## config.mk

```make
export PLATFORM = ihp-sg13g2
export DESIGN_NAME = inst_fetch_unit
export DESIGN_NICKNAME = d
export VERILOG_FILES = /design/src/rtl/inst_fetch_unit_pkg.sv /design/src/rtl/inst_fetch_unit_inst_buffer.sv /design/src/rtl/inst_fetch_unit.sv
export SDC_FILE = /design/constraint.sdc
export NUM_CORES = 1
export LEC_CHECK = 0
export ABC_AREA = 1
export BUFFER_PORTS_ARGS = -buffer_cell sg13g2_buf_2
export CAP_MARGIN = 0
export CORE_ASPECT_RATIO = 0.5
export CORE_MARGIN = 20
export CORE_UTILIZATION = 49
export CTS_CLUSTER_DIAMETER = 200
export DETAILED_ROUTE_END_ITERATION = 16
export PLACE_DENSITY_LB_ADDON = 0.25
export SYNTH_ARGS = -nofsm -noshare
export SYNTH_HDL_FRONTEND = slang
export SYNTH_HIERARCHICAL = 1
export SYNTH_SLANG_ARGS = --single-unit
```

## constraint.sdc

```tcl
create_clock -name clk -period 2.8 [get_ports clk]
set_input_delay 0.56 -clock clk [delete_from_list [all_inputs] [get_ports clk]]
set_output_delay 0.56 -clock clk [all_outputs]
set_load 0.02 [all_outputs]
```

## src/rtl/inst_fetch_unit_pkg.sv

```systemverilog
// Shared constants and state encoding for the instruction-fetch front end.
package inst_fetch_unit_pkg;

  localparam int unsigned XLEN_DEF       = 32;
  localparam int unsigned INST_WIDTH_DEF = 32;
  localparam logic [31:0] RESET_PC_DEF   = 32'h0000_0000;
  localparam logic [31:0] NOP_INST       = 32'h0000_0013;

  // 2-bit fetch controller states
  typedef enum logic [1:0] {
    S_IDLE  = 2'b00,
    S_FETCH = 2'b01,
    S_WAIT  = 2'b10
  } fetch_state_e;

  // Clears the two low bits so a redirect target is always word aligned
  function automatic logic [31:0] alignWord(input logic [31:0] addr);
    return addr & ~32'h0000_0003;
  endfunction

endpackage

```

## src/rtl/inst_fetch_unit_inst_buffer.sv

```systemverilog
// One-entry valid/ready holding register between fetch and decode.
module inst_buffer
  import inst_fetch_unit_pkg::*;
#(
  parameter int unsigned     XLEN       = XLEN_DEF,
  parameter int unsigned     INST_WIDTH = INST_WIDTH_DEF,
  parameter logic [XLEN-1:0] RESET_PC   = RESET_PC_DEF,
  parameter logic [INST_WIDTH-1:0] NOP_VALUE = NOP_INST
) (
  input  logic                  clk,
  input  logic                  reset,
  input  logic                  capture_i,
  input  logic                  consume_i,
  input  logic [INST_WIDTH-1:0] inst_i,
  input  logic [XLEN-1:0]       pc_i,
  output logic [INST_WIDTH-1:0] inst_o,
  output logic [XLEN-1:0]       inst_pc_o,
  output logic                  inst_valid_o
);

  logic [INST_WIDTH-1:0] inst_q;
  logic [XLEN-1:0]       instPc_q;
  logic                  valid_q;

  // Capture wins over consume so back-to-back fetches keep the slot full; data holds when drained
  always_ff @(posedge clk or posedge reset) begin
    if (reset) begin
      inst_q   <= NOP_VALUE;
      instPc_q <= RESET_PC;
      valid_q  <= 1'b0;
    end else if (capture_i) begin
      inst_q   <= inst_i;
      instPc_q <= pc_i;
      valid_q  <= 1'b1;
    end else if (consume_i) begin
      valid_q  <= 1'b0;
    end
  end

  assign inst_o       = inst_q;
  assign inst_pc_o    = instPc_q;
  assign inst_valid_o = valid_q;

endmodule

```

## src/rtl/inst_fetch_unit.sv

```systemverilog
// Instruction-fetch front end: PC register, next-PC selection, fetch FSM and decode buffer.
module inst_fetch_unit
  import inst_fetch_unit_pkg::*;
#(
  parameter int unsigned     XLEN       = XLEN_DEF,
  parameter int unsigned     INST_WIDTH = INST_WIDTH_DEF,
  parameter logic [XLEN-1:0] RESET_PC   = RESET_PC_DEF
) (
  input  logic                  clk,
  input  logic                  reset,
  output logic                  imem_req,
  output logic [XLEN-1:0]       imem_addr,
  input  logic                  imem_ack,
  input  logic [INST_WIDTH-1:0] imem_rdata,
  output logic [INST_WIDTH-1:0] inst,
  output logic [XLEN-1:0]       inst_pc,
  output logic                  inst_valid,
  input  logic                  inst_ready,
  input  logic                  pc_sel,
  input  logic [XLEN-1:0]       alu_out
);

  fetch_state_e    state_q;
  logic [XLEN-1:0] pc_q;
  logic [XLEN-1:0] pc_d;
  logic [XLEN-1:0] redirectTarget;
  logic            consume;
  logic            redirect;
  logic            slotFree;
  logic            capture;

  assign consume        = inst_valid & inst_ready;
  assign redirect       = consume & pc_sel;
  assign slotFree       = ~inst_valid | consume;
  assign capture        = imem_req & imem_ack;
  assign redirectTarget = alu_out & ~XLEN'(3);
  assign imem_addr      = pc_q;

  // Request only when the buffer can take the word and no redirect is replacing the PC
  always_comb begin
    imem_req = 1'b0;
    unique case (state_q)
      S_FETCH: imem_req = slotFree & ~redirect;
      S_WAIT:  imem_req = 1'b1;
      default: imem_req = 1'b0;
    endcase
  end

  // Redirect takes priority; otherwise advance by one word on every accepted fetch
  always_comb begin
    pc_d = pc_q;
    if (redirect) begin
      pc_d = redirectTarget;
    end else if (capture) begin
      pc_d = pc_q + XLEN'(4);
    end
  end

  // PC register; it only moves on capture or redirect, so it is frozen under backpressure
  always_ff @(posedge clk or posedge reset) begin
    if (reset) begin
      pc_q <= RESET_PC;
    end else begin
      pc_q <= pc_d;
    end
  end

  // Fetch controller: one idle cycle after reset, then park in WAIT while memory stalls
  always_ff @(posedge clk or posedge reset) begin
    if (reset) begin
      state_q <= S_IDLE;
    end else begin
      unique case (state_q)
        S_IDLE:  state_q <= S_FETCH;
        S_FETCH: if (imem_req && !imem_ack) state_q <= S_WAIT;
        S_WAIT:  if (imem_ack) state_q <= S_FETCH;
        default: state_q <= S_IDLE;
      endcase
    end
  end

  inst_buffer #(
    .XLEN       (XLEN),
    .INST_WIDTH (INST_WIDTH),
    .RESET_PC   (RESET_PC),
    .NOP_VALUE  (INST_WIDTH'(NOP_INST))
  ) u_inst_buffer (
    .clk          (clk),
    .reset        (reset),
    .capture_i    (capture),
    .consume_i    (consume),
    .inst_i       (imem_rdata),
    .pc_i         (pc_q),
    .inst_o       (inst),
    .inst_pc_o    (inst_pc),
    .inst_valid_o (inst_valid)
  );

  // The buffer is always empty while waiting on memory, so a redirect there means a broken handshake
  noRedirectInWait: assert property (@(posedge clk) disable iff (reset)
    !(state_q == S_WAIT && redirect));

endmodule

```

## ihp-sg13g2_excerpts/config.mk

```make
# Some lines of ihp-sg13g2/config.mk
# A value set with ?= is a default, which the design's own settings replace.
export DONT_USE_CELLS += \
sg13g2_lgcp_1 \
sg13g2_sighold \
sg13g2_slgcp_1 \
sg13g2_dfrbp_2
export MIN_ROUTING_LAYER    ?= Metal2
export MAX_ROUTING_LAYER    ?= Metal5
```

## ihp-sg13g2_excerpts/tech.lef

```lef
# Some lines of ihp-sg13g2/lef/sg13g2_tech.lef
LAYER Metal1
  TYPE ROUTING ;
  DIRECTION HORIZONTAL ;
  PITCH 0.42 ;
  WIDTH 0.16 ;
END Metal1
LAYER Metal2
  TYPE ROUTING ;
  DIRECTION VERTICAL ;
  PITCH 0.48 ;
  WIDTH 0.20 ;
END Metal2
LAYER Metal3
  TYPE ROUTING ;
  DIRECTION HORIZONTAL ;
  PITCH 0.42 ;
  WIDTH 0.20 ;
END Metal3
LAYER Metal4
  TYPE ROUTING ;
  DIRECTION VERTICAL ;
  PITCH 0.48 ;
  WIDTH 0.20 ;
END Metal4
LAYER Metal5
  TYPE ROUTING ;
  DIRECTION HORIZONTAL ;
  PITCH 0.42 ;
  WIDTH 0.20 ;
END Metal5
# Some lines of ihp-sg13g2/lef/sg13g2_stdcell.lef
SITE CoreSite
  CLASS CORE ;
  SIZE 0.48 BY 3.78 ;
END CoreSite
```

## ihp-sg13g2_excerpts/setRC.tcl

```tcl
# Some lines of ihp-sg13g2/setRC.tcl
# Resistance in kohm and capacitance in pF, per um of wire. Final timing uses extracted values instead.
set_layer_rc -layer Metal2 -resistance 2.53519E-03 -capacitance 1.69121E-04
set_layer_rc -layer Metal3 -resistance 1.54329E-03 -capacitance 1.82832E-04
set_layer_rc -layer Metal4 -resistance 6.31424E-04 -capacitance 1.66454E-04
set_layer_rc -layer Metal5 -resistance 6.84051E-04 -capacitance 8.57431E-05
set_wire_rc -signal -resistance 2.07259E-03 -capacitance 1.73072E-04
set_wire_rc -clock -resistance 2.48603E-03 -capacitance 1.44812E-04
```

## ihp-sg13g2_excerpts/cells.lib

```liberty
/* Excerpt of the cell library that the flow read, with its values unchanged. Cells: for some kinds
   of gate, the type with the most instances after synthesis (run 1). It also covers part of the
   worst setup path after layout (run 1). Delay tables are given for some arcs of that path, cut to
   the rows and columns near its slews and loads. Where several tables fit an arc's edges, the
   slowest sets its delay; tables that set no delay on this path are left out. The other tables are
   samples, cut to their first index points. Everything else is left out. */
/* ihp-sg13g2/lib/sg13g2_stdcell_typ_1p20V_25C.lib */
library (sg13g2_stdcell_typ_1p20V_25C) {
  delay_model : table_lookup;
  capacitive_load_unit (1,pf);
  leakage_power_unit : "1pW";
  time_unit : "1ns";
  voltage_unit : "1V";
  input_threshold_pct_fall : 50;
  input_threshold_pct_rise : 50;
  nom_temperature : 25;
  nom_voltage : 1.2;
  output_threshold_pct_fall : 50;
  output_threshold_pct_rise : 50;
  slew_lower_threshold_pct_fall : 20;
  slew_lower_threshold_pct_rise : 20;
  slew_upper_threshold_pct_fall : 80;
  slew_upper_threshold_pct_rise : 80;
  operating_conditions (sg13g2_stdcell_typ_1p20V_25C) {
    process : 1;
    temperature : 25;
    voltage : 1.2;
  }
  power_lut_template (POWER_7x7ds1) {
    variable_1 : input_transition_time;
    variable_2 : total_output_net_capacitance;
  }
  lu_table_template (TIMING_DELAY_7x7ds1) {
    variable_1 : input_net_transition;
    variable_2 : total_output_net_capacitance;
  }
  power_lut_template (passive_POWER_7x1ds1) {
    variable_1 : input_transition_time;
  }
  cell (sg13g2_a21oi_1) {
    area : 9.072;
    cell_leakage_power : 114.477;
    pin (Y) {
      direction : "output";
      function : "!((A1*A2)+B1)";
    }
    pin (A1) {
      direction : "input";
      capacitance : 0.00301392;
      rise_capacitance : 0.00298592;
      fall_capacitance : 0.00304192;
    }
    pin (A2) {
      direction : "input";
      capacitance : 0.00304949;
      rise_capacitance : 0.00309582;
      fall_capacitance : 0.00300316;
    }
    pin (B1) {
      direction : "input";
      capacitance : 0.00287829;
      rise_capacitance : 0.0029488;
      fall_capacitance : 0.00280779;
    }
  }
  cell (sg13g2_a22oi_1) {
    area : 10.8486;
    pin (Y) {
      direction : "output";
      function : "!((A1*A2)+(B1*B2))";
      timing () {
        related_pin : "B2";
        timing_sense : negative_unate;
        timing_type : combinational;
        when : "(A1 * !A2)";
        cell_rise (TIMING_DELAY_7x7ds1) {
          index_1 ("0.0186, 0.0966");
          index_2 ("0.001, 0.0234, 0.039");
          values ( \
            "0.0488768, 0.181292, 0.271338", \
            "0.0767183, 0.216653, 0.307048" \
          );
        }
      }
    }
    pin (A1) {
      direction : "input";
      capacitance : 0.00310361;
      rise_capacitance : 0.00308057;
      fall_capacitance : 0.00312665;
    }
    pin (A2) {
      direction : "input";
      capacitance : 0.00309569;
      rise_capacitance : 0.00314706;
      fall_capacitance : 0.00304433;
    }
    pin (B1) {
      direction : "input";
      capacitance : 0.00303787;
      rise_capacitance : 0.00317505;
      fall_capacitance : 0.0029007;
    }
    pin (B2) {
      direction : "input";
      capacitance : 0.00301539;
      rise_capacitance : 0.00307879;
      fall_capacitance : 0.002952;
    }
  }
  cell (sg13g2_buf_2) {
    area : 9.072;
    pin (X) {
      direction : "output";
      function : "A";
      timing () {
        related_pin : "A";
        timing_sense : positive_unate;
        timing_type : combinational;
        cell_fall (TIMING_DELAY_7x7ds1) {
          index_1 ("0.0186, 0.0966, 0.174");
          index_2 ("0.001, 0.0468, 0.078");
          values ( \
            "0.0610477, 0.122568, 0.157706", \
            "0.0973287, 0.160149, 0.195372", \
            "0.121182, 0.185907, 0.221283" \
          );
        }
      }
    }
    pin (A) {
      direction : "input";
      capacitance : 0.00261926;
      rise_capacitance : 0.002663;
      fall_capacitance : 0.00257552;
    }
  }
  cell (sg13g2_dfrbpq_1) {
    area : 48.9888;
    cell_leakage_power : 510.516;
    pin (Q) {
      direction : "output";
      function : "IQ";
      timing () {
        related_pin : "CLK";
        timing_sense : non_unate;
        timing_type : rising_edge;
        cell_rise (TIMING_DELAY_7x7ds1) {
          index_1 ("0.0186, 0.0966, 0.174");
          index_2 ("0.001, 0.0234");
          values ( \
            "0.156312, 0.221556", \
            "0.193883, 0.259702", \
            "0.219552, 0.28525" \
          );
        }
      }
    }
    pin (CLK) {
      direction : "input";
      capacitance : 0.00276968;
      rise_capacitance : 0.00296935;
      fall_capacitance : 0.00253673;
      internal_power () {
        rise_power (passive_POWER_7x1ds1) {
          index_1 ("0.0186, 0.0966");
          values ( \
            "0.0110468, 0.0106605" \
          );
        }
      }
    }
    pin (D) {
      direction : "input";
      capacitance : 0.00141962;
      rise_capacitance : 0.00140953;
      fall_capacitance : 0.00142972;
    }
    pin (RESET_B) {
      direction : "input";
      capacitance : 0.00508666;
      rise_capacitance : 0.00509659;
      fall_capacitance : 0.00507838;
    }
    ff (IQ,IQN) {
      clear : "RESET_B'";
      clocked_on : "CLK";
      next_state : "D";
    }
  }
  cell (sg13g2_inv_1) {
    area : 5.4432;
    cell_leakage_power : 63.0032;
    pin (Y) {
      direction : "output";
      function : "!(A)";
    }
    pin (A) {
      direction : "input";
      capacitance : 0.00286745;
      rise_capacitance : 0.0029192;
      fall_capacitance : 0.00281571;
    }
  }
  cell (sg13g2_nand2_1) {
    area : 7.2576;
    cell_leakage_power : 81.2456;
    pin (Y) {
      direction : "output";
      function : "!(A*B)";
      timing () {
        related_pin : "A";
        timing_sense : negative_unate;
        timing_type : combinational;
        cell_rise (TIMING_DELAY_7x7ds1) {
          index_1 ("0.0186, 0.0966, 0.174");
          index_2 ("0.001, 0.0234");
          values ( \
            "0.022718, 0.0868603", \
            "0.0437056, 0.129513", \
            "0.0541793, 0.163308" \
          );
        }
      }
      internal_power () {
        related_pin : "B";
        rise_power (POWER_7x7ds1) {
          index_1 ("0.0186, 0.0966, 0.174");
          index_2 ("0.001, 0.0234");
          values ( \
            "0.00191815, 0.00206323", \
            "0.00176814, 0.00192937", \
            "0.00188254, 0.00186873" \
          );
        }
      }
    }
    pin (A) {
      direction : "input";
      capacitance : 0.00288593;
      rise_capacitance : 0.00292764;
      fall_capacitance : 0.00284422;
    }
    pin (B) {
      direction : "input";
      capacitance : 0.00297812;
      rise_capacitance : 0.00309603;
      fall_capacitance : 0.0028602;
    }
  }
  cell (sg13g2_nand3_1) {
    area : 9.072;
    pin (Y) {
      direction : "output";
      function : "!(A*B*C)";
      timing () {
        related_pin : "A";
        timing_sense : negative_unate;
        timing_type : combinational;
        cell_fall (TIMING_DELAY_7x7ds1) {
          index_1 ("0.0186, 0.0966, 0.174");
          index_2 ("0.001, 0.0234");
          values ( \
            "0.0439296, 0.180243", \
            "0.0694206, 0.217081", \
            "0.0856332, 0.252329" \
          );
        }
      }
    }
    pin (A) {
      direction : "input";
      capacitance : 0.00287977;
      rise_capacitance : 0.00291574;
      fall_capacitance : 0.0028438;
    }
    pin (B) {
      direction : "input";
      capacitance : 0.00300949;
      rise_capacitance : 0.00311491;
      fall_capacitance : 0.00290407;
    }
    pin (C) {
      direction : "input";
      capacitance : 0.00297917;
      rise_capacitance : 0.00310025;
      fall_capacitance : 0.00285809;
    }
  }
  cell (sg13g2_nand4_1) {
    area : 10.8864;
    pin (Y) {
      direction : "output";
      function : "!(A*B*C*D)";
      timing () {
        related_pin : "B";
        timing_sense : negative_unate;
        timing_type : combinational;
        cell_fall (TIMING_DELAY_7x7ds1) {
          index_1 ("0.0966, 0.174");
          index_2 ("0.001, 0.0234, 0.039");
          values ( \
            "0.0971045, 0.281225, 0.404159", \
            "0.115536, 0.311595, 0.435433" \
          );
        }
      }
    }
    pin (A) {
      direction : "input";
      capacitance : 0.00287103;
      rise_capacitance : 0.00290247;
      fall_capacitance : 0.00283958;
    }
    pin (B) {
      direction : "input";
      capacitance : 0.00301034;
      rise_capacitance : 0.00310698;
      fall_capacitance : 0.00291369;
    }
    pin (C) {
      direction : "input";
      capacitance : 0.00302907;
      rise_capacitance : 0.00313842;
      fall_capacitance : 0.00291972;
    }
    pin (D) {
      direction : "input";
      capacitance : 0.00299934;
      rise_capacitance : 0.00312127;
      fall_capacitance : 0.00287742;
    }
  }
  cell (sg13g2_nor2_1) {
    area : 7.2576;
    cell_leakage_power : 82.9235;
    pin (Y) {
      direction : "output";
      function : "!(A+B)";
    }
    pin (A) {
      direction : "input";
      capacitance : 0.00304068;
      rise_capacitance : 0.00301218;
      fall_capacitance : 0.00306918;
    }
    pin (B) {
      direction : "input";
      capacitance : 0.00291906;
      rise_capacitance : 0.00299277;
      fall_capacitance : 0.00284534;
    }
  }
  cell (sg13g2_nor3_2) {
    area : 16.3296;
    pin (Y) {
      direction : "output";
      function : "!(A+B+C)";
      timing () {
        related_pin : "C";
        timing_sense : negative_unate;
        timing_type : combinational;
        cell_rise (TIMING_DELAY_7x7ds1) {
          index_1 ("0.0186, 0.0966, 0.174, 0.3294");
          index_2 ("0.001, 0.0468, 0.078");
          values ( \
            "0.0462979, 0.253526, 0.390759", \
            "0.0695274, 0.282839, 0.420789", \
            "0.0837911, 0.313448, 0.451341", \
            "0.103388, 0.372808, 0.514885" \
          );
        }
      }
    }
    pin (A) {
      direction : "input";
      capacitance : 0.00575969;
      rise_capacitance : 0.00569391;
      fall_capacitance : 0.00582547;
    }
    pin (B) {
      direction : "input";
      capacitance : 0.0057518;
      rise_capacitance : 0.00575015;
      fall_capacitance : 0.00575344;
    }
    pin (C) {
      direction : "input";
      capacitance : 0.00557185;
      rise_capacitance : 0.00574315;
      fall_capacitance : 0.00540054;
    }
  }
}
```

Word level (Yosys, flattened, before mapping)
Index checks and enable logic that the tools add are counted.
{ "classes": {"add_sub_neg": 1, "n_eq_ne": 4, "mux": 8, "n_bitwise": 7, "reduce_logical": 6} }
{ "op_table": {"columns": ["cell", "count"], "rows": [
  ["two-way mux 32 bit", 2],
  ["adder 32 x 3 -> 32 bit, second input constant", 1],
  ["one-hot mux 2 bit (3 select lines)", 1],
  ["bitwise AND 1 bit", 4],
  ["two-way mux 2 bit", 2],
  ["inequality test 2 bit, second input constant", 2],
  ["nonzero test 2 bit", 2],
  ["equality test 2 x 1 -> 1 bit, second input constant", 1],
  ["equality test 2 bit, second input constant", 1],
  ["zero test 2 bit", 1],
  ["two-way mux 1 bit", 2],
  ["NOT 1 bit", 2],
  ["one-hot mux 1 bit (2 select lines)", 1],
  ["AND reduction 2 bit", 1],
  ["logical AND 1 bit", 1],
  ["zero test 1 bit", 1],
  ["bitwise OR 1 bit", 1]
]} }
{ "totals": {"ff_bits": 99, "inputBits": 69, "out_inout_bits": 98, "word_cells": 31} }

Longest topological paths before layout
Gate-level depths: netlist (run 1).
{ "logic_depth": {"ltp_word": 8, "ltp_mapped": 17} }

Hierarchy
The synthesis (run 1) kept the hierarchy.
{ "by_module_without_submodules": {"columns": ["mod", "instances", "cells_each", "area_each_um2", "seq_area_each_um2"], "rows": [
  ["inst_buffer", 1, 282, 5483.1, 3184.3],
  ["inst_fetch_unit", 1, 256, 3419.2, 1567.6]
]} }

Worst setup path after synthesis (run 1)
OpenSTA, ideal clock, no wires.
{ "synth_path": {"path_type": "flip-flop to flip-flop", "startpoint": "register pc_q[3], in the netlist imem_addr[3]", "endpoint": "register pc_q[31], in the netlist imem_addr[31]", "setup_time_ps": 119, "t_arrival_ps": 2195, "slack_ps": 486, "path_stages_with_launch": 18, "n_path_buf": 0, "period_less_slack_ps": 2314, "path_cell_list": "dfrbpq_1 -> nand2_2 -> nor3_2 -> nand4_1 -> nor3_2 -> nand4_1 -> nor3_2 -> nand4_1 -> nor3_2 -> nand4_1 -> nor3_2 -> nand3_1 -> nor3_2 -> nand2_2 -> nand2_1 -> nand3_1 -> nand2_1 -> nand2_1"} }
{ "synth_via": {"elab_chain_len": 3} }
{ "synth_lines": {"columns": ["element", "line_no", "source"], "rows": [
  ["from (decl)", "inst_fetch_unit.sv:24", "logic [XLEN-1:0] pc_q;"],
  ["from (signal assigned)", "inst_fetch_unit.sv:64", "pc_q <= pc_d;"],
  ["adder 32 x 3 -> 32 bit", "inst_fetch_unit.sv:55", "pc_d = pc_q + XLEN'(4);"],
  ["two-way mux 32 bit", "inst_fetch_unit.sv:54", "end else if (capture) begin"],
  ["two-way mux 32 bit", "inst_fetch_unit.sv:52", "if (redirect) begin"]
]} }
Every way passes these cells. The select of a mux whose other input is x is not followed.
A chain may end at the register's enable or synchronous reset.

Worst setup path in the final report (run 1)
{ "layout_path": {"startpoint": "register pc_q[3], in the netlist imem_addr[3]", "endpoint": "register pc_q[30], in the netlist imem_addr[30]"} }
The elaborated chain is that of the path after synthesis.

The excerpt's cells in the synthesized netlist (run 1)
{ "synth_cells_by_type": {"columns": ["cell", "count", "area_um2"], "rows": [
  ["nand2_1", 130, 943.5],
  ["dfrbpq_1", 97, 4751.9],
  ["inv_1", 60, 326.6],
  ["a21oi_1", 27, 244.9],
  ["a22oi_1", 25, 271.2],
  ["nor2_1", 20, 145.2],
  ["nand3_1", 19, 172.4],
  ["nor3_2", 6, 98.0],
  ["nand4_1", 4, 43.5],
  ["types not in the excerpt (15)", 150, 1905.1],
  ["total", 538, 8902.3]
]} }

Cell delays on the worst setup path of the routed design (run 1)
Extracted parasitics: loads include the wires, and delays are computed at the effective capacitance, not at the whole load.
{ "layout_launch": {"path_type": "flip-flop to flip-flop", "launch_clock_arrival_ns": 0.2915} }
{ "layout_arcs": {"columns": ["cell", "pins", "edge_in_out", "wire_delay_in_ns", "input_transition_ns", "fanout", "load_pF", "arc_delay_ns"], "rows": [
  ["dfrbpq_1", "CLK to Q", "rise to rise", 0.0000, 0.0288, 4, 0.0191, 0.2139],
  ["nand2_2", "B to Y", "rise to fall", 0.0002, 0.0851, 3, 0.0145, 0.0865],
  ["nor3_2", "C to Y", "fall to rise", 0.0001, 0.0628, 3, 0.0159, 0.1279],
  ["nand4_1", "B to Y", "rise to fall", 0.0003, 0.1341, 1, 0.0041, 0.1326],
  ["buf_2", "A to X", "fall to fall", 0.0000, 0.0935, 3, 0.0186, 0.1198],
  ["nor3_2", "C to Y", "fall to rise", 0.0004, 0.0419, 3, 0.0152, 0.1177],
  ["nand4_1", "A to Y", "rise to fall", 0.0002, 0.1274, 1, 0.0042, 0.1177],
  ["buf_2", "A to X", "fall to fall", 0.0000, 0.0969, 3, 0.0167, 0.1188],
  ["nor3_2", "C to Y", "fall to rise", 0.0003, 0.0394, 3, 0.0129, 0.1066],
  ["nand4_1", "B to Y", "rise to fall", 0.0001, 0.1139, 4, 0.0165, 0.2300],
  ["nor3_2", "C to Y", "fall to rise", 0.0002, 0.2118, 4, 0.0173, 0.1738],
  ["nand4_1", "D to Y", "rise to fall", 0.0002, 0.1608, 2, 0.0107, 0.2043],
  ["nor3_2", "C to Y", "fall to rise", 0.0001, 0.1554, 3, 0.0126, 0.1373],
  ["nand3_1", "A to Y", "rise to fall", 0.0001, 0.1271, 4, 0.0190, 0.2004],
  ["nor2_1", "B to Y", "fall to rise", 0.0002, 0.1859, 2, 0.0109, 0.1468],
  ["nand2_2", "A to Y", "rise to fall", 0.0001, 0.1285, 2, 0.0094, 0.0777],
  ["nand2_1", "A to Y", "fall to rise", 0.0000, 0.0566, 1, 0.0040, 0.0430],
  ["nand3_1", "A to Y", "rise to fall", 0.0000, 0.0342, 1, 0.0039, 0.0668],
  ["a22oi_1", "B2 to Y", "fall to rise", 0.0000, 0.0619, 1, 0.0022, 0.0719]
]} }
{ "layout_capture": {"t_arrival_ns": 2.7878, "required_time_ns": 2.9645, "slack_ns": 0.1766} }

==> flow_summary_export.csv, run 1 <==
group,metric,value,unit
status,status,"finished, violations left",
status,violations,"fanout limit",
routing,dr.pass1.iters,4,
floorplanning,rows,24,
hold_path,hold_end,"u_inst_buffer/inst_pc_o[29]",
sta,setup_viol,0,
setup_path,critical_path.slowest_cell,"nand4_1",
sta,drv_slew,0,
yosys,synthMostInstantiatedCell,"nand2_1",
placement,gp_congestion,0.5558,
yosys,yosys.cell_types.count,24,
cells_and_area,area_growth,24.39,%
setup_path,crit_type,"reg -> reg",
routing,vias_per_cell,5.402,
yosys,yosysSeqAreaShare,53.38,%
clocking,postCtsHoldBufs,0,
global_route,grtUsageTotal,7.970,%
run,max_cap_violations,0,
floorplanning,initial_core_util,51.63,%
floorplanning,fp.coreArea,17240,µm²
clocking,clock_latency,300,ps
yosys,synth-main-ff-cell,"dfrbpq_1",
clocking,clkTransAtPathRegs,30,ps
clocking,cts_max_level,4,
routing,postRouteAntennaNets,0,
yosys,yosys.area.top_type,"dfrbpq_1",
setup_path,cp.arrival,2790,ps
clocking,cts_root_buffer,"buf_8",
cells_and_area,diodes,0,
cells_and_area,final_nets,823,
yosys,synth_common_cells,"nand2_1, nand2_2, dfrbpq_1",
yosys,synth_area_leaders,"dfrbpq_1, nand2_2, nand2_1",
power_and_ir_drop,p_per_area,576.4,nW/µm²
cells_and_area,fillers,879,
power_and_ir_drop,p_leak,464.5,nW
routing,wl,18860,µm
setup_path,crit_path_end_kind,"flip-flop",
setup_path,reg2regPathDepth,18,
floorplanning,io_pins,167,
power_and_ir_drop,peakVddDrop,13.92,mV
floorplanning,dieArea,31210,µm²
setup_path,critPathMostFrequentCell,"nor3_2",
setup_path,crit_required,2960,ps
clocking,numCtsBuffers,17,
sta,slew_headroom,87.26,%
setup_path,path_cells,"nand2_2, nor3_2, nand4_1, buf_2, nor3_2, nand4_1, buf_2, nor3_2, nand4_1, nor3_2, nand4_1, nor3_2, nand3_1, nor2_1, nand2_2, nand2_1, nand3_1, a22oi_1",
clocking,cts_sinks,97,
hold_path,worstHoldPathType,"reg -> reg",
setup_path,r2r_slack,180,ps
hold_path,hp-start,"u_inst_buffer/inst_pc_o[29]",
placement,dpl.hpwl,15190,µm
placement,port_buffers,162,
yosys,yosysWarnings,4,
power_and_ir_drop,fin_total_pwr,6.384,mW
clocking,cts_max_path_buffers,2,
routing,num_vias,4143,
routing,remaining_drc_errors,0,
sta,finalClockSkew,5.168,ps
floorplanning,fp.dieH,135.3,µm
routing,drt_iter0_markers,272,
sta,fmaxAchievable,381.2,MHz
sta,hold_violations,0,
setup_path,reg2reg_to,"imem_addr[30]",
global_route,grt_pass1_vias,4250,
floorplanning,tap_cells,0,
sta,setup_tns,0,ps
setup_path,start_kind,"flip-flop",
global_route,overflow,0,
routing,wl_per_cell,24.59,µm
yosys,synth-seq-cells,97,
global_route,antenna_found_initial,0,
floorplanning,dieWidth,230.6,µm
cells_and_area,drive_above_1_share,38.33,%
hold_path,whs_path_depth,2,
global_route,grt_max_degree,17,
setup_path,critical-path-max-stage-delay,230,ps
setup_path,r2r-start,"imem_addr[3]",
yosys,avgSynthCellArea,16.55,µm²
yosys,synth_top_area_share,53.38,%
clocking,cts_tree,"done",
clocking,post_cts_resize_count,0,
setup_path,critPathMaxFanout,4,
sta,fin_crit_sh,93.69,%
sta,tightestPinTransition,319.5,ps
yosys,synth_area,8903,µm²
yosys,syn_inst,538,
sta,post-route-min-period,2623,ps
global_route,grt_pass1_wl,28370,µm
sta,drv_fanout,1,
## report_power, final
part	switching [mW]	total (mW)	internal (mW)
combinational	1.24	2.02	0.779
sequential	0.292	3.06	2.76
clock	0.434	1.31	0.871
## layout make-up
class	count	area [µm²]	area share (%)
tie cells	4	29.03	0.2621
multi-input cells	350	3204	28.93
inverters	63	355.6	3.211
clock inverters	15	81.65	0.7372
clock buffers	17	749.3	6.766
repair buffers	221	1903	17.19
flip-flops and latches	97	4752	42.91
## per-layer routing
layer   global-route usage [%]  wire length (µm)  up-vias
Metal2                   20.36             10400     1868
Metal1                       -                 -     2209
Metal4                 0.08805               359        0
Metal5                       0                 0        -
Metal3                   12.52              8100       66
## layout by cell type (no fill, tap or decap), types with 4 or more instances in the layout
| master | n |
|---|---|
| a21oi_1 | 27 |
| a22oi_1 | 25 |
| buf_1 | 56 |
| buf_16 | 16 |
| buf_2 | 165 |
| dfrbpq_1 | 97 |
| inv_1 | 75 |
| nand2_1 | 130 |
| nand2_2 | 103 |
| nand3_1 | 19 |
| nand4_1 | 4 |
| nor2_1 | 20 |
| nor3_2 | 6 |
| o21ai_1 | 9 |
| tielo | 4 |
## registers in the layout, summed over array words and instances, names as in the netlist
signal / cells
state_q: 2
imem_addr: 30
u_inst_buffer/inst_pc_o: 32
u_inst_buffer/inst_o: 32
u_inst_buffer/inst_valid_o: 1
## cells by family after synthesis
group / count (synthesis) / share of synthesized area (%)
AO/OA/AOI/OAI: 64 / 7.184
AND/OR/NAND/NOR: 286 / 28.80
buffers and inverters: 90 / 10.56
other: 1 / 0.08152
flip-flops: 97 / 53.38
## per-stage QoR
stage | utilization (%) | std cells | hold slack [ps] | instance area, µm² | worst slack, ps
5_1_grt | 64.23 | 767 | 296.9 | 11080 | -20.98
3_5_place_dp | 59.13 | 729 | 278.3 | 10200 | 39.98
2_1_floorplan | - | 541 | 265.0 | 8925 | 485.6
4_1_cts | 63.99 | 762 | 287.3 | 11040 | 89.15
6_report | 64.23 | 767 | 284.7 | 11080 | 176.6
3_3_place_gp | 59.13 | 729 | 275.1 | 10200 | 205.8
## worst max-delay path: cells and delay by family (launching register included)
family | cells | cell delay [ps]
compound gates | 1 | 70
buf+inv | 2 | 240
simple gates | 15 | 1980
flops | 1 | 210
## what timing repair did
| action | in CTS | in global routing |
|---|---|---|
| endpoints found under the setup margin | 3 | 4 |
| pin swaps | 1 | 2 |
| setup buffers | 1 | 5 |
## worst max-delay path by stage
stage | start | end | slack, ps
after global routing | imem_addr[2] | imem_addr[30] | -20
after floorplan | imem_addr[3] | imem_addr[31] | 490
after detailed placement | imem_addr[3] | imem_addr[30] | 40
final | imem_addr[3] | imem_addr[30] | 180
after CTS | imem_addr[3] | imem_addr[30] | 90
after global placement | imem_addr[3] | imem_addr[31] | 210
No activity file was read; power rests on OpenSTA's default activity.
==> inputs of run 2 (changes only) <==
--- a/config.mk
+++ b/config.mk
@@ -13,6 +13,7 @@
 export CORE_UTILIZATION = 49
 export CTS_CLUSTER_DIAMETER = 200
 export DETAILED_ROUTE_END_ITERATION = 16
+export GPL_TIMING_DRIVEN = 0
 export PLACE_DENSITY_LB_ADDON = 0.25
 export SYNTH_ARGS = -nofsm -noshare
 export SYNTH_HDL_FRONTEND = slang
==> flow_summary_export.csv, run 2 (same netlist as run 1, synthesis figures left out) <==
group,metric,value,unit
sta,drv_fanout,1,
setup_path,crit_required,2980,ps
global_route,grt_pass1_wl,31360,µm
cells_and_area,layout_common_cells,"buf_2, nand2_1, nand2_2, dfrbpq_1, inv_1",
hold_path,hp-start,"u_inst_buffer/inst_o[31]",
status,violations,"fanout limit",
floorplanning,io_pins,167,
placement,dpl.hpwl,16640,µm
floorplanning,dieWidth,230.6,µm
setup_path,crit_path_end_kind,"flip-flop",
cells_and_area,final_cell_count_no_fill,782,
cells_and_area,final_nets,838,
floorplanning,initial_core_util,51.63,%
cells_and_area,diodes,0,
hold_path,worstHoldPathType,"reg -> reg",
clocking,postCtsHoldBufs,0,
setup_path,crit_type,"reg -> reg",
placement,placed_cells,744,
floorplanning,rows,24,
sta,setup_tns,0,ps
power_and_ir_drop,p_per_area,576.0,nW/µm²
sta,post-route-min-period,2645,ps
setup_path,r2r-start,"imem_addr[3]",
routing,dr.pass1.iters,4,
clocking,numCtsBuffers,17,
status,status,"finished, violations left",
routing,wl,20830,µm
global_route,overflow,0,
floorplanning,fp.coreArea,17240,µm²
floorplanning,dieArea,31210,µm²
power_and_ir_drop,p_leak,443.8,nW
clocking,clock_latency,300,ps
global_route,grtUsageTotal,8.879,%
sta,tightestPinTransition,392.1,ps
clocking,cts_max_level,4,
clocking,cts_tree,"done",
sta,fin_crit_sh,94.45,%
cells_and_area,area_growth,29.98,%
sta,setup_viol,0,
run,max_cap_violations,0,
sta,hold_violations,0,
setup_path,crit_start,"imem_addr[3]",
cells_and_area,drive_above_1_share,39.51,%
cells_and_area,seqCellArea,4752,µm²
clocking,postCtsSetupBuffers,0,
setup_path,path_cells,"nand2_2, nor3_2, nand4_1, buf_2, nor3_2, nand4_1, buf_2, nor3_2, nand4_1, buf_2, nor3_2, nand4_1, nor3_2, nand3_1, nor3_2, nand2_2, nand2_1, nand3_1, nand2_1, nand2_1",
clocking,cts_root_buffer,"buf_8",
cells_and_area,multi_input_area,3204,µm²
routing,postRouteAntennaNets,0,
routing,num_vias,4217,
placement,gp_congestion,0.5573,
sta,slew_headroom,84.36,%
setup_path,start_kind,"flip-flop",
clocking,post_cts_resize_count,0,
sta,fmaxAchievable,378.1,MHz
setup_path,critPathMaxFanout,4,
clocking,clkTransAtPathRegs,30,ps
floorplanning,fp.dieH,135.3,µm
clocking,cts_sinks,97,
power_and_ir_drop,peakVddDrop,8.559,mV
routing,remaining_drc_errors,0,
cells_and_area,fillers,864,
setup_path,critPathMostFrequentCell,"nor3_2",
global_route,grt_pass1_vias,4466,
setup_path,critical_path.slowest_cell,"dfrbpq_1",
setup_path,critical-path-max-stage-delay,220,ps
floorplanning,tap_cells,0,
sta,drv_slew,0,
clocking,cts_max_path_buffers,2,
setup_path,cp.arrival,2830,ps
routing,wl_per_cell,26.64,µm
routing,drt_iter0_markers,182,
cells_and_area,mostFrequentLayoutCell,"buf_2",
global_route,antenna_found_initial,0,
global_route,grt_max_degree,17,
sta,finalClockSkew,4.796,ps
placement,port_buffers,162,
routing,vias_per_cell,5.393,
## run 2: changes by cell type in the layout (fill, tap and decap cells not counted)
| cell | previous run | this run |
|---|---|---|
| buf_16 | 16 | 23 |
| buf_8 | 1 | 8 |
| buf_4 | 0 | 1 |
## run 2: worst max-delay path, delay by kind of cell (launching register included)
kind / cells / cell delay [ps]
buffers and inverters: 3 / 370
AND/OR/NAND/NOR: 17 / 1930
flip-flops: 1 / 220
## run 2: path summary, 6_finish.rpt
kind | slack, ps | to | cells past startpoint
setup / recovery | 160 | imem_addr[31] | 20
hold reg to reg | 280 | u_inst_buffer/inst_o[31] | 2
max in group asynchronous | 1410 | u_inst_buffer/inst_o[14] | 6
hold / removal | 280 | u_inst_buffer/inst_o[31] | 2
setup reg to reg | 160 | imem_addr[31] | 20
min in group asynchronous | 610 | imem_addr[9] | 3
## run 2: layout make-up
cell class | instances | share of cell area, %
buffer | 27 | 5.049
clock buffer | 17 | 6.475
clock inverter | 15 | 0.7056
sequential | 97 | 41.06
tie | 4 | 0.2509
timing repair buffer | 209 | 15.69
inverter | 63 | 3.073
multi-input combinational | 350 | 27.69
## run 2: per-layer routing
layer	global-route usage, %	wire, µm
Metal5	0	0
Metal4	0.1174	449
Metal3	13.92	8961
Metal2	22.70	11420
## run 2: where the power goes
group          switching (mW)  internal (mW)
combinational            1.32          0.976
clock                   0.448          0.871
sequential              0.291           2.76
## run 2: metrics by stage
stage | setup WS, ps | hold WS, ps | util (%) | total power [mW] | instance area (µm²)
2_1_floorplan | 485.6 | 265.0 | - | 4.481 | 8925
3_3_place_gp | 129.1 | 273.3 | 60.28 | 5.255 | 10390
3_5_place_dp | 81.92 | 277.1 | 62.01 | 5.383 | 10690
4_1_cts | 36.39 | 286.1 | 66.82 | 6.723 | 11520
5_1_grt | -38.18 | 295.4 | 67.11 | 6.997 | 11570
6_report | 155.5 | 284.2 | 67.11 | 6.666 | 11570
==> inputs of run 3 (changes only) <==
--- a/config.mk
+++ b/config.mk
@@ -8,9 +8,11 @@
 export ABC_AREA = 1
 export BUFFER_PORTS_ARGS = -buffer_cell sg13g2_buf_2
 export CAP_MARGIN = 0
+export CELL_PAD_IN_SITES_DETAIL_PLACEMENT = 0
+export CELL_PAD_IN_SITES_GLOBAL_PLACEMENT = 1
 export CORE_ASPECT_RATIO = 0.5
 export CORE_MARGIN = 20
-export CORE_UTILIZATION = 49
+export CORE_UTILIZATION = 41
 export CTS_CLUSTER_DIAMETER = 200
 export DETAILED_ROUTE_END_ITERATION = 16
 export GPL_TIMING_DRIVEN = 0
==> flow_summary_export.csv, run 3 (same netlist as run 1, synthesis figures left out) <==
group,metric,value,unit
global_route,grt_pass1_wl,31360,µm
clocking,cts_max_path_buffers,2,
sta,setup_viol,0,
floorplanning,io_pins,167,
floorplanning,fp.dieH,144.2,µm
setup_path,critical-path-max-stage-delay,250,ps
routing,metal3_length,9201,µm
routing,metal2_length,11690,µm
floorplanning,tap_cells,0,
power_and_ir_drop,p_per_area,573.0,nW/µm²
hold_path,worstHoldPathType,"reg -> reg",
power_and_ir_drop,p_leak,631.0,nW
clocking,cts_max_level,4,
routing,drt_iter0_markers,198,
sta,setup_tns,0,ps
placement,port_buffers,162,
cells_and_area,layout_common_cells,"buf_2, nand2_1, nand2_2, dfrbpq_1, inv_1",
floorplanning,initial_core_util,43.59,%
placement,gp_congestion,0.5238,
placement,dpl.hpwl,16790,µm
cells_and_area,area_growth,30.30,%
run,max_cap_violations,0,
routing,metal4_length,280,µm
global_route,grt_pass1_vias,4478,
sta,tightestPinTransition,410.4,ps
setup_path,crit_type,"reg -> reg",
setup_path,crit_required,2980,ps
sta,hold_violations,0,
sta,fin_crit_sh,94.06,%
routing,dr.max_layer_used,"Metal4",
sta,finalClockSkew,3.041,ps
setup_path,r2r_slack,170,ps
setup_path,cp.arrival,2810,ps
clocking,cts_sinks,97,
sta,fmaxAchievable,379.7,MHz
routing,dr.pass1.iters,4,
routing,wl_per_cell,26.94,µm
setup_path,path_cells,"nand2_2, nor3_2, nand4_1, buf_2, nor3_2, nand4_1, buf_2, nor3_2, nand4_1, buf_2, nor3_2, nand4_1, nor3_2, nand3_1, nor3_2, nand2_2, nand2_1, nand3_1, nand2_1, nand2_1",
setup_path,critPathMostFrequentCell,"nor3_2",
clocking,clock_latency,300,ps
floorplanning,dieWidth,248.4,µm
clocking,cts_tree,"done",
cells_and_area,diodes,0,
routing,num_vias,4201,
clocking,numCtsBuffers,17,
cells_and_area,final_nets,842,
setup_path,endpoint,"imem_addr[31]",
routing,vias_per_cell,5.345,
setup_path,critical_path.slowest_cell,"nand4_1",
cells_and_area,fillers,1168,
routing,wl,21170,µm
floorplanning,fp.coreArea,20430,µm²
sta,post-route-min-period,2634,ps
global_route,grtUsageTotal,7.724,%
sta,slew_headroom,83.63,%
setup_path,crit_buf_inv,3,
clocking,cts_root_buffer,"buf_8",
setup_path,start_kind,"flip-flop",
floorplanning,rows,26,
floorplanning,dieArea,35820,µm²
sta,drv_fanout,1,
setup_path,reg2reg_to,"imem_addr[31]",
global_route,overflow,0,
setup_path,crit_start,"imem_addr[3]",
global_route,antenna_found_initial,0,
setup_path,critPathMaxFanout,4,
cells_and_area,mostFrequentLayoutCell,"buf_2",
power_and_ir_drop,peakVddDrop,20.98,mV
clocking,postCtsHoldBufs,0,
setup_path,cp_top_family,"simple AND/OR/NAND/NOR gates",
power_and_ir_drop,fin_total_pwr,6.648,mW
setup_path,reg2regPathDepth,20,
sta,drv_slew,0,
setup_path,cp.depth,20,
setup_path,r2r-start,"imem_addr[3]",
routing,remaining_drc_errors,0,
cells_and_area,drive_above_1_share,39.31,%
clocking,clkTransAtPathRegs,30,ps
routing,postRouteAntennaNets,0,
status,violations,"fanout limit",
setup_path,crit_path_end_kind,"flip-flop",
status,status,"finished, violations left",
global_route,grt_max_degree,17,
==> run 3: cell count changes in the layout (fill, tap and decap cells not counted) <==
cell / before / now
buf_1: 56 / 60
==> run 3: area by class of cell <==
class	instances	area, µm²	share of cell area (%)
multi-input combinational	350	3204	27.62
clock buffer	17	749.3	6.459
tie	4	29.03	0.2502
sequential	97	4752	40.96
buffer	27	584.2	5.036
inverter	63	355.6	3.065
clock inverter	15	81.65	0.7038
timing repair buffer	213	1845	15.91
==> run 3: routing by layer <==
metal	track usage, %	vias up
Metal4	0.09662	0
Metal3	12.27	49
Metal2	19.28	1910
Metal5	0	-
Metal1	-	2242
==> run 3: through the flow <==
| step | instance area (µm²) | worst slack (ps) | util, % | hold WS [ps] | instances |
|---|---|---|---|---|---|
| 2_1_floorplan | 8925 | 485.6 | - | 265.0 | 541 |
| 4_1_cts | 11520 | 4.232 | 56.41 | 287.0 | 776 |
| 6_report | 11600 | 166.4 | 56.80 | 285.0 | 786 |
| 3_5_place_dp | 10690 | 37.92 | 52.35 | 277.3 | 744 |
| 3_3_place_gp | 10390 | 79.24 | 50.89 | 274.0 | 703 |
| 5_1_grt | 11600 | -23.96 | 56.80 | 295.7 | 786 |
==> run 3: worst reg2reg max path, stage delays in order, from the launching register on <==
cell      delay, ps
dfrbpq_1        220
nand2_2          90
nor3_2          110
nand4_1         120
buf_2           120
nor3_2          120
nand4_1         120
buf_2           110
nor3_2          110
nand4_1         130
buf_2           110
nor3_2          130
nand4_1         250
nor3_2          150
nand3_1         200
nor3_2          140
nand2_2          80
nand2_1          40
nand3_1          80
nand2_1          50
nand2_1          40
==> run 3: how the worst min path moves through the flow <==
stage | cells past startpoint | startpoint | end | slack (ps)
6_report | 2 | u_inst_buffer/inst_o[21] | u_inst_buffer/inst_o[21] | 280
5_1_grt | 2 | u_inst_buffer/inst_o[21] | u_inst_buffer/inst_o[21] | 300
4_1_cts | 2 | u_inst_buffer/inst_pc_o[29] | u_inst_buffer/inst_pc_o[29] | 290
3_5_place_dp | 2 | u_inst_buffer/inst_pc_o[29] | u_inst_buffer/inst_pc_o[29] | 280
3_3_place_gp | 2 | u_inst_buffer/inst_o[3] | u_inst_buffer/inst_o[3] | 270
2_1_floorplan | 2 | u_inst_buffer/inst_o[0] | u_inst_buffer/inst_o[0] | 260
==> run 3: what timing repair did <==
item	4_1_cts	5_1_grt
setup endpoints to repair	0	4
setup buffers	0	10
gates resized for setup	0	0
==> run 3: power breakdown <==
part | internal (mW) | switching [mW]
combinational | 0.976 | 1.29
clock | 0.871 | 0.451
sequential | 2.76 | 0.296
total | 4.61 | 2.04
